`src/rtl/vector_multiply_arbiter.sv`:
```
// Round-robin arbiter that shares one vector multiply datapath among several requesters.
// One transaction is in flight at a time: grant, issue operands, wait for the result, respond.
module vector_multiply_arbiter #(
    parameter  int C_OP_WIDTH     = 16,
    parameter  int C_NUM_OPERANDS = 1,
    parameter  int C_NUM_REQ      = 4,
    localparam int C_DATA_WIDTH   = 2 * C_OP_WIDTH * C_NUM_OPERANDS,
    localparam int C_IDX_W        = $clog2(C_NUM_REQ)
) (
    input  logic                              clk,
    input  logic                              rst,
    input  logic [C_NUM_REQ*C_DATA_WIDTH-1:0] req_datain,
    input  logic [C_NUM_REQ-1:0]              req_valid,
    output logic [C_NUM_REQ-1:0]              req_ready,
    output logic [C_DATA_WIDTH-1:0]           resp_dout,
    output logic [C_NUM_REQ-1:0]              resp_valid,
    input  logic [C_NUM_REQ-1:0]              resp_ready,
    output logic [C_DATA_WIDTH-1:0]           mult_datain,
    output logic                              mult_datain_valid,
    input  logic                              mult_datain_ready,
    input  logic [C_DATA_WIDTH-1:0]           mult_dout,
    input  logic                              mult_dout_valid,
    output logic                              mult_dout_ready,
    output logic [C_IDX_W-1:0]                grant_idx,
    output logic [31:0]                       op_count
);

    typedef enum logic [1:0] {IDLE, ISSUE, WAIT, RESP} state_t;

    state_t                    state;
    logic [C_IDX_W-1:0]        last_grant;
    logic [C_IDX_W-1:0]        next_idx;
    logic                      found;
    logic                      any_valid;
    logic [C_DATA_WIDTH-1:0]   op_reg;

    assign any_valid = |req_valid;

    // Search starts just past the last served requester, so it has lowest priority.
    always_comb begin
        // NOTE: every variable assigned here gets a default first; otherwise paths that skip it infer a latch.
        next_idx = '0;
        found    = 1'b0;
        for (int k = 0; k < C_NUM_REQ; k++) begin
            if (!found && req_valid[(int'(last_grant) + 1 + k) % C_NUM_REQ]) begin
                next_idx = C_IDX_W'((int'(last_grant) + 1 + k) % C_NUM_REQ);
                found    = 1'b1;
            end
        end
    end

    // Gated by rst so no handshake can appear while the block is being reset.
    assign req_ready   = (state == IDLE && any_valid && !rst) ? (C_NUM_REQ'(1) << next_idx) : '0;
    assign mult_datain = op_reg;

    // NOTE: op_reg is pure datapath qualified by mult_datain_valid, so it carries no reset.
    always_ff @(posedge clk) begin
        if (state == IDLE && any_valid) begin
            op_reg <= req_datain[next_idx*C_DATA_WIDTH +: C_DATA_WIDTH];
        end
    end

    // NOTE: sequential state uses non-blocking assignments so all flops update from pre-edge values.
    always_ff @(posedge clk) begin
        if (rst) begin
            state             <= IDLE;
            last_grant        <= C_IDX_W'(C_NUM_REQ - 1);
            grant_idx         <= '0;
            op_count          <= '0;
            resp_dout         <= '0;
            resp_valid        <= '0;
            mult_datain_valid <= 1'b0;
            mult_dout_ready   <= 1'b0;
        end else begin
            case (state)
                IDLE: begin
                    if (any_valid) begin
                        grant_idx         <= next_idx;
                        mult_datain_valid <= 1'b1;
                        state             <= ISSUE;
                    end
                end
                ISSUE: begin
                    if (mult_datain_ready) begin
                        mult_datain_valid <= 1'b0;
                        mult_dout_ready   <= 1'b1;
                        state             <= WAIT;
                    end
                end
                WAIT: begin
                    if (mult_dout_valid) begin
                        resp_dout       <= mult_dout;
                        mult_dout_ready <= 1'b0;
                        resp_valid      <= C_NUM_REQ'(1) << grant_idx;
                        state           <= RESP;
                    end
                end
                RESP: begin
                    // Only the granted requester's resp_ready completes the transaction.
                    if (resp_ready[grant_idx]) begin
                        resp_valid <= '0;
                        last_grant <= grant_idx;
                        op_count   <= op_count + 32'd1;
                        state      <= IDLE;
                    end
                end
                default: state <= IDLE;
            endcase
        end
    end

endmodule

```
`config.mk`:
```
export PLATFORM = ihp-sg13g2
export DESIGN_NAME = vector_multiply_arbiter
export DESIGN_NICKNAME = d
export VERILOG_FILES = /design/src/rtl/vector_multiply_arbiter.sv
export SDC_FILE = /design/constraint.sdc
export NUM_CORES = 1
export LEC_CHECK = 0
export ABC_AREA = 1
export BUFFER_PORTS_ARGS = -buffer_cell sg13g2_buf_2
export CAP_MARGIN = 20
export CORE_ASPECT_RATIO = 1.4
export CORE_MARGIN = 22
export CORE_UTILIZATION = 54
export DETAILED_ROUTE_END_ITERATION = 16
export GPL_ROUTABILITY_DRIVEN = 0
export GPL_TIMING_DRIVEN = 0
export HOLD_SLACK_MARGIN = 0.03
export PLACE_DENSITY = 0.92
export SYNTH_ARGS = -nofsm -noshare
export SYNTH_HDL_FRONTEND = slang
export SYNTH_SLANG_ARGS = --single-unit
```
`constraint.sdc`:
```
create_clock -name clk -period 3 [get_ports clk]
set_clock_uncertainty 0.05 [all_clocks]
set_input_delay 0.9 -clock clk [delete_from_list [all_inputs] [get_ports clk]]
set_output_delay 0.9 -clock clk [all_outputs]
set_load 0.02 [all_outputs]
```
==> flow_summary.rst, run 1 <==
.. list-table::
   :header-rows: 1

   * - Metric
     - Value
   * - Cts hold-fix bufs
     - 0
   * - Clock Sink Count
     - 108
   * - Type of element launching the critical path
     - input port
   * - Placed instance count
     - 1197
   * - Metal2 WL
     - 17200 um
   * - Leading cell types in the layout, fill and taps excluded
     - 283 x buf_2, 131 x nand2_1, 108 x dfrbpq_1, 108 x tiehi, 96 x nor2_1
   * - Syn Inst Count
     - around 770
   * - FMAX
     - 327 MHz
   * - Number of buffers on the longest clock path
     - 2
   * - Cells traversed along the worst timing path
     - buf_16 > inv_8 > o21ai_1 > nor2_2 > nand2_2 > o21ai_1 > nand2_1 > nand2b_2 > buf_8 > nor2_2 > buf_8 > buf_16 > inv_8 > nor2_2 > buf_8
   * - Die Y-Extent
     - 213 um
   * - Power density over the cells
     - approximately 330 nW/um2
   * - Accumulated negative setup slack
     - -0.0683 ns
   * - Leakage Power
     - 381 nW
   * - Type of the most critical hold path
     - reg -> reg
   * - Final hold slack
     - 0.235 ns
   * - Clock tree from TritonCTS
     - done
   * - GRT Util Overall
     - 0.122
   * - Slew of the pin with the lowest slew margin
     - approximately 0.31 ns
   * - Clk pin slew, worst setup/hold paths
     - ~0.03 ns
   * - Metal3 layer wire length in the routed design
     - 13600 um
   * - Syn Area/Cell
     - 14.2 um2
   * - Number of design-rule violations left by the first detailed-router iteration
     - 450
   * - Final hold violation count
     - 0
   * - Destination of the worst hold path
     - resp_dout[21]
   * - Critical R2R Launch
     - last_grant[0]
   * - Largest net degree at the start of global routing
     - 17
   * - Layout overhead on the synthesized area
     - 43.1%
   * - Setup slack after layout
     - -0.0586 ns
   * - R2r endpoint
     - mult_datain[5]
   * - DR WL/cell
     - about 27 um
   * - Master cell of the clock root buffer
     - buf_8
   * - I/O pin count
     - 280
   * - Number of flip-flops and latches in the synthesized netlist
     - 108
   * - Worst path arrival time
     - approximately 2.1 ns
   * - Buffers plus inverters on the worst setup path
     - 7
   * - Total vias in the final route
     - 6683
   * - Crit share post-route
     - 1.02
   * - Sequential share of the synthesized area
     - 0.480
   * - Finish-stage setup viols
     - 3
   * - Average vias per placed instance
     - 5.40
   * - Leading cell type in the layout, fill and taps excluded
     - buf_2
   * - Status
     - complete, but fails checks
   * - Final net count
     - 1408
   * - Cell area after technology mapping
     - 11000 um2
   * - Total global routing overflow
     - 0
   * - Inserted Clock Buffers
     - 17
   * - Post-route non-filler standard cell count
     - 1238
   * - Overall power
     - 0.00528 W
   * - Pins over their fanout limit
     - 1
   * - Initial core utilization
     - 0.550
   * - Count of final max-slew check failures
     - 0
   * - Final worst path period need
     - 3.06 ns
   * - Warnings from Yosys
     - 1
   * - Worst-Skew Late Latency
     - 0.30 ns
   * - Max-slew headroom
     - 0.876
   * - Violated checks
     - max-fanout violations, negative setup slack
   * - WHS Path Cells
     - 2
   * - Detailed Routing Iterations Pass 1
     - 4
   * - Leading register cell type out of synthesis
     - dfrbpq_1
   * - Number of standard-cell rows in the floorplan
     - 44
   * - CP endpoint kind
     - primary output
   * - RSZ-0062 raised after global routing
     - yes
   * - Highest cell delay on the worst timing path
     - 0.19 ns
   * - Maxcap violations
     - 0
   * - Metal4 wire length
     - 1990 um
   * - Post-DP HPWL
     - 26200 um
   * - Type of the worst setup path
     - in -> out
   * - Gate family responsible for the most delay along the worst path
     - simple AND/OR/NAND/NOR gates
   * - Number of nets with antenna violations after routing
     - 0
   * - Crit-path max FO
     - 5
   * - Vias in the first global route
     - 6328
   * - Antenna diode count
     - 0
   * - # H-tree levels
     - 4
   * - Launch instance of the worst min-delay path
     - resp_dout[21]
   * - DRC errors left
     - 0
   * - Wire length after detailed routing
     - between 30000 and 40000 um
   * - Share of post-route cells with drive strength above 1
     - 0.309
   * - Placeable core area
     - ~20000 um2
   * - Count of input and output buffers
     - 279
   * - Die Area
     - 35100 um2
   * - FF-to-FF path depth
     - 17
   * - CP Data Required Time
     - 2.05 ns
   * - Unique masters post-synth
     - 34
   * - First-pass GRT wire length
     - 46700 um
   * - Slowest cell on the critical path
     - o21ai_1
   * - Number of antenna violations at the first check in global routing
     - 0
   * - Setup slack, reg-to-reg
     - around 0.72 ns
   * - Max rail drop VDD
     - just under 9 mV
   * - Tap cells
     - 0
   * - Die width
     - 165 um
tightest hold or removal path, cell delays in order, from the launching register on:
cell	delay, ns
dfrbpq_1	0.17
inv_1	0.03
a21oi_1	0.05
per-layer routing:
layer   track usage  part of all wire  vias up
Metal4      0.00194             0.061        5
Metal3        0.180              0.42      291
Metal1            -                 -     3405
Metal2        0.321              0.52     2982
Metal5            0            0.0011        -
synthesized netlist by cell type, types with 2 or more instances:
| cell | number | area [um2] |
|---|---|---|
| a21oi_2 | 2 | 29.0 |
| nor2_1 | 98 | 711 |
| nand3_1 | 66 | 599 |
| buf_2 | 7 | 63.5 |
| nor4_1 | 2 | 21.8 |
| dfrbpq_1 | 108 | 5290 |
| nand2_2 | 7 | 76.2 |
| nor2b_1 | 36 | 327 |
| inv_2 | 3 | 21.8 |
| a21oi_1 | 76 | 689 |
| buf_8 | 14 | 330 |
| nor2_2 | 14 | 152 |
| nand2_1 | 138 | 1000 |
| nor3_1 | 29 | 263 |
| o21ai_1 | 42 | 381 |
| inv_1 | 68 | 370 |
| nor2b_2 | 7 | 88.9 |
| buf_1 | 22 | 160 |
| nand2b_2 | 4 | 58.1 |
| nor3_2 | 7 | 114 |
| nand2b_1 | 4 | 36.3 |
| and3_1 | 2 | 25.4 |
| nand4_1 | 6 | 65.3 |
cell type report:
cell class              instances  area (um2)
fillers                       885        4280
inverters                      72         434
clock inverters                 4        21.8
tie cells                     108         784
clock buffers                  17         749
plain buffers                  44         582
multi-input cells             548        4800
repair buffers                337        3100
flip-flops and latches        108        5290
state kept, by name, indices dropped and copies added (netlist names):
name               cells
mult_dout_ready        1
op_count              32
resp_valid             4
state                  2
mult_datain_valid      1
mult_datain           32
grant_idx              2
resp_dout             32
last_grant             2
worst max-delay path by stage:
stage	startpoint	end	cells after the start
after global routing	req_valid[1]	req_ready[1]	15
final	req_valid[1]	req_ready[1]	15
after floorplan	req_valid[2]	req_ready[3]	14
after detailed placement	req_valid[1]	req_ready[1]	15
after global placement	req_valid[0]	req_ready[2]	9
after CTS	req_valid[0]	req_ready[3]	12
cell families after synthesis:
group | share of synthesized area
simple gates | 0.326
compound gates | 0.102
buf+inv | 0.0881
flops | 0.480
xor+xnor | 0.00264
other cells | 0.000659
power breakdown:
group | total, W | internal [W] | switching (W)
sequential | 0.00245 | 0.00235 | 0.000100
combinational | 0.00160 | 0.000681 | 0.000920
clock | 0.00122 | 0.000802 | 0.000420
total | 0.00528 | 0.00384 | 0.00144
stage by stage:
stage / utilization / setup WS [ns] / area [um2]
detailed placement: 0.729 / -0.241 / 14600
global route: 0.787 / -0.115 / 15800
global placement: 0.715 / -0.0158 / 14300
CTS: 0.769 / -0.0232 / 15400
floorplan: - / 0.253 / 11800
finish: 0.787 / -0.0586 / 15800
repair_timing:
item / 4_1_cts / 5_1_grt
pin swaps: 1 / 12
gates resized for setup: 8 / 28
endpoints found under the setup margin: 4 / 4
setup buffers: 1 / 19
Power figures use the tool's default switching activity.
==> run 2, diff against run 1 <==
==> constraint.sdc (replaced) <==
create_clock -name clk -period 3 [get_ports clk]
set_clock_uncertainty 0.05 [all_clocks]
set_input_delay 0.15 -clock clk [delete_from_list [all_inputs] [get_ports clk]]
set_output_delay 0.15 -clock clk [all_outputs]
set_load 0.02 [all_outputs]
==> flow_summary.rst, run 2 (synthesis results as in run 1) <==
.. list-table::
   :header-rows: 1

   * - Metric
     - Value
   * - Post-route non-filler standard cell count
     - 1251
   * - Maxcap violations
     - 0
   * - Die Area
     - ~35000 um2
   * - Vias in the first global route
     - slightly below 7000
   * - Share of post-route cells with drive strength above 1
     - 0.291
   * - Cts hold-fix bufs
     - 32
   * - Crit share post-route
     - 0.812
   * - Total net switching power
     - 0.00147 W
   * - Leading cell type in the layout, fill and taps excluded
     - buf_2
   * - Worst-Skew Late Latency
     - 0.30 ns
   * - Type of the worst setup path
     - reg -> out
   * - I/O pin count
     - 280
   * - Slowest cell on the critical path
     - dfrbpq_1
   * - Max-slew headroom
     - 0.873
   * - Switching portion of total power
     - 0.278
   * - Type of element launching the critical path
     - register
   * - Max rail drop VDD
     - approximately 7.3 mV
   * - Number of standard-cell rows in the floorplan
     - 44
   * - Tap cells
     - 0
   * - First-pass GRT wire length
     - 51900 um
   * - Final net count
     - 1421
   * - Slew of the pin with the lowest slew margin
     - 0.319 ns
   * - Number of buffers on the longest clock path
     - 2
   * - Comb power frac
     - 0.297
   * - Largest net degree at the start of global routing
     - 17
   * - Master cell of the clock root buffer
     - buf_8
   * - RSZ-0062 raised after global routing
     - no
   * - Count of input and output buffers
     - 279
   * - Initial core utilization
     - 0.550
   * - Inserted Clock Buffers
     - 17
   * - Accumulated negative setup slack
     - 0 ns
   * - Pins over their fanout limit
     - 1
   * - Final worst path period need
     - 2.43 ns
   * - Buffers plus inverters on the worst setup path
     - 7
   * - GRT Util Overall
     - 0.137
   * - DRC errors left
     - 0
   * - Highest cell delay on the worst timing path
     - approximately 0.24 ns
   * - Power density over the cells
     - 331 nW/um2
   * - Wire length after detailed routing
     - 37300 um
   * - Cells traversed along the worst timing path
     - buf_8 > buf_1 > xnor2_1 > nand2b_1 > nand2_2 > nand2b_2 > nand2_2 > nand2b_2 > buf_8 > nor2_2 > buf_8 > buf_1 > inv_2 > nor2_1 > buf_2
   * - Crit-path max FO
     - 8
   * - Placeable core area
     - between 20000 and 25000 um2
   * - DR WL/cell
     - 29.8 um
   * - Quantity of gates resized following cts
     - 0
   * - Buffer count from post-CTS setup fixing
     - 0
   * - Clock Sink Count
     - 108
   * - Leakage Power
     - between 300 and 400 nW
   * - Status
     - complete, but fails checks
   * - Number of antenna violations at the first check in global routing
     - 0
   * - Clock tree from TritonCTS
     - done
   * - Detailed Routing Iterations Pass 1
     - 5
   * - Type of the most critical hold path
     - in -> reg
   * - Total vias in the final route
     - 7181
   * - Clk pin slew, worst setup/hold paths
     - 0.03 ns
   * - Number of nets with antenna violations after routing
     - 0
   * - Leading cell types in the layout, fill and taps excluded
     - 286 x buf_2, 138 x nand2_1, 108 x dfrbpq_1, 108 x tiehi, 98 x nor2_1
   * - Final hold violation count
     - 0
   * - Count of final max-slew check failures
     - 0
   * - Worst path depth
     - 15
   * - Critical Path Most Common Cell
     - buf_8
   * - Layout overhead on the synthesized area
     - 44.4%
   * - Proportion of power drawn by the clock network
     - 0.237
   * - Placed instance count
     - 1197
   * - Number of design-rule violations left by the first detailed-router iteration
     - 546
   * - Post-DP HPWL
     - 26200 um
   * - Total internal power
     - 0.00380 W
   * - Worst path arrival time
     - between 2 and 2.5 ns
   * - FMAX
     - 411 MHz
   * - Total global routing overflow
     - 0
   * - CP endpoint kind
     - primary output
   * - Average vias per placed instance
     - between 5 and 6
   * - CP Data Required Time
     - 2.80 ns
   * - Violated checks
     - max-fanout violations
   * - Die width
     - 165 um
   * - Gate family responsible for the most delay along the worst path
     - buffers and inverters
   * - # H-tree levels
     - 4
   * - WHS Path Cells
     - 5
   * - Antenna diode count
     - 0
   * - FF-to-FF path depth
     - 17
   * - Die Y-Extent
     - 213 um
   * - Filler Cells Inserted
     - 836
   * - Part of the total power dissipated in sequential elements
     - 0.466
   * - Finish-stage setup viols
     - 0
-- run 2: changes by cell type in the layout (fill, tap and decap cells not counted), moves of 3 or more --
cell / change
dlygate4sd3_1: +33
buf_1: -16
nand2_1: +7
nand2_2: -7
buf_16: -3
buf_2: +3
buf_8: -3
inv_1: +3
-- run 2: layout make-up --
type / count / area (um2) / share of cell area
Buffer: 44 / 568 / 0.0357
Clock buffer: 17 / 749 / 0.0471
Timing Repair Buffer: 350 / 3350 / 0.210
Inverter: 72 / 403 / 0.0253
Multi-Input combinational cell: 548 / 4750 / 0.298
Tie cell: 108 / 784 / 0.0493
Clock inverter: 4 / 21.8 / 0.00137
Sequential cell: 108 / 5290 / 0.333
-- run 2: metal layers --
layer | GRT usage | up-vias | wire length, um
Metal1 | - | 3432 | -
Metal2 | 0.359 | 3312 | 18700
Metal3 | 0.192 | 431 | 14900
Metal4 | 0.0175 | 6 | 3680
Metal5 | 0 | - | 30
-- run 2: worst reg2reg max path: stages, from the launching register on --
cell	delay (ns)
dfrbpq_1	0.24
buf_8	0.11
buf_1	0.17
xnor2_1	0.20
nand2b_1	0.14
nand2_2	0.07
nand2b_2	0.13
nand2_2	0.04
nand2b_2	0.06
buf_8	0.09
nor2_2	0.07
buf_8	0.09
buf_1	0.23
buf_8	0.15
buf_1	0.19
a21oi_1	0.11
nor2b_1	0.09
nor2_1	0.05
-- run 2: path summary, 6_finish.rpt --
check                                startpoint              end  slack [ns]
worst max-delay path              last_grant[0]     req_ready[1]        0.57
worst min-delay path            req_datain[111]  mult_datain[15]        0.08
worst max register to register    last_grant[0]   mult_datain[7]        0.62
worst min register to register    resp_dout[14]    resp_dout[14]        0.24
-- run 2: metrics by stage --
step           setup slack (ns)  hold WS [ns]  power (W)  cell area (um2)  utilization
3_3_place_gp               1.39         0.225    0.00387            14300        0.715
3_5_place_dp              0.662         0.228    0.00397            14600        0.729
5_1_grt                   0.353        0.0655    0.00549            15900        0.794
6_report                  0.565        0.0778    0.00527            15900        0.794
4_1_cts                   0.563        0.0374    0.00522            15900        0.793
2_1_floorplan              1.53         0.240    0.00336            11800            -
-- run 2: power by group through the flow --
| stage | registers [W] | logic, W | clock network, W |
|---|---|---|---|
| 5_1_grt | 0.00247 | 0.00170 | 0.00131 |
| 6_report | 0.00246 | 0.00156 | 0.00125 |
| 4_1_cts | 0.00245 | 0.00154 | 0.00123 |
| 3_3_place_gp | 0.00246 | 0.00142 | 0 |
| 2_1_floorplan | 0.00261 | 0.000746 | 0 |
| 3_5_place_dp | 0.00247 | 0.00150 | 0 |
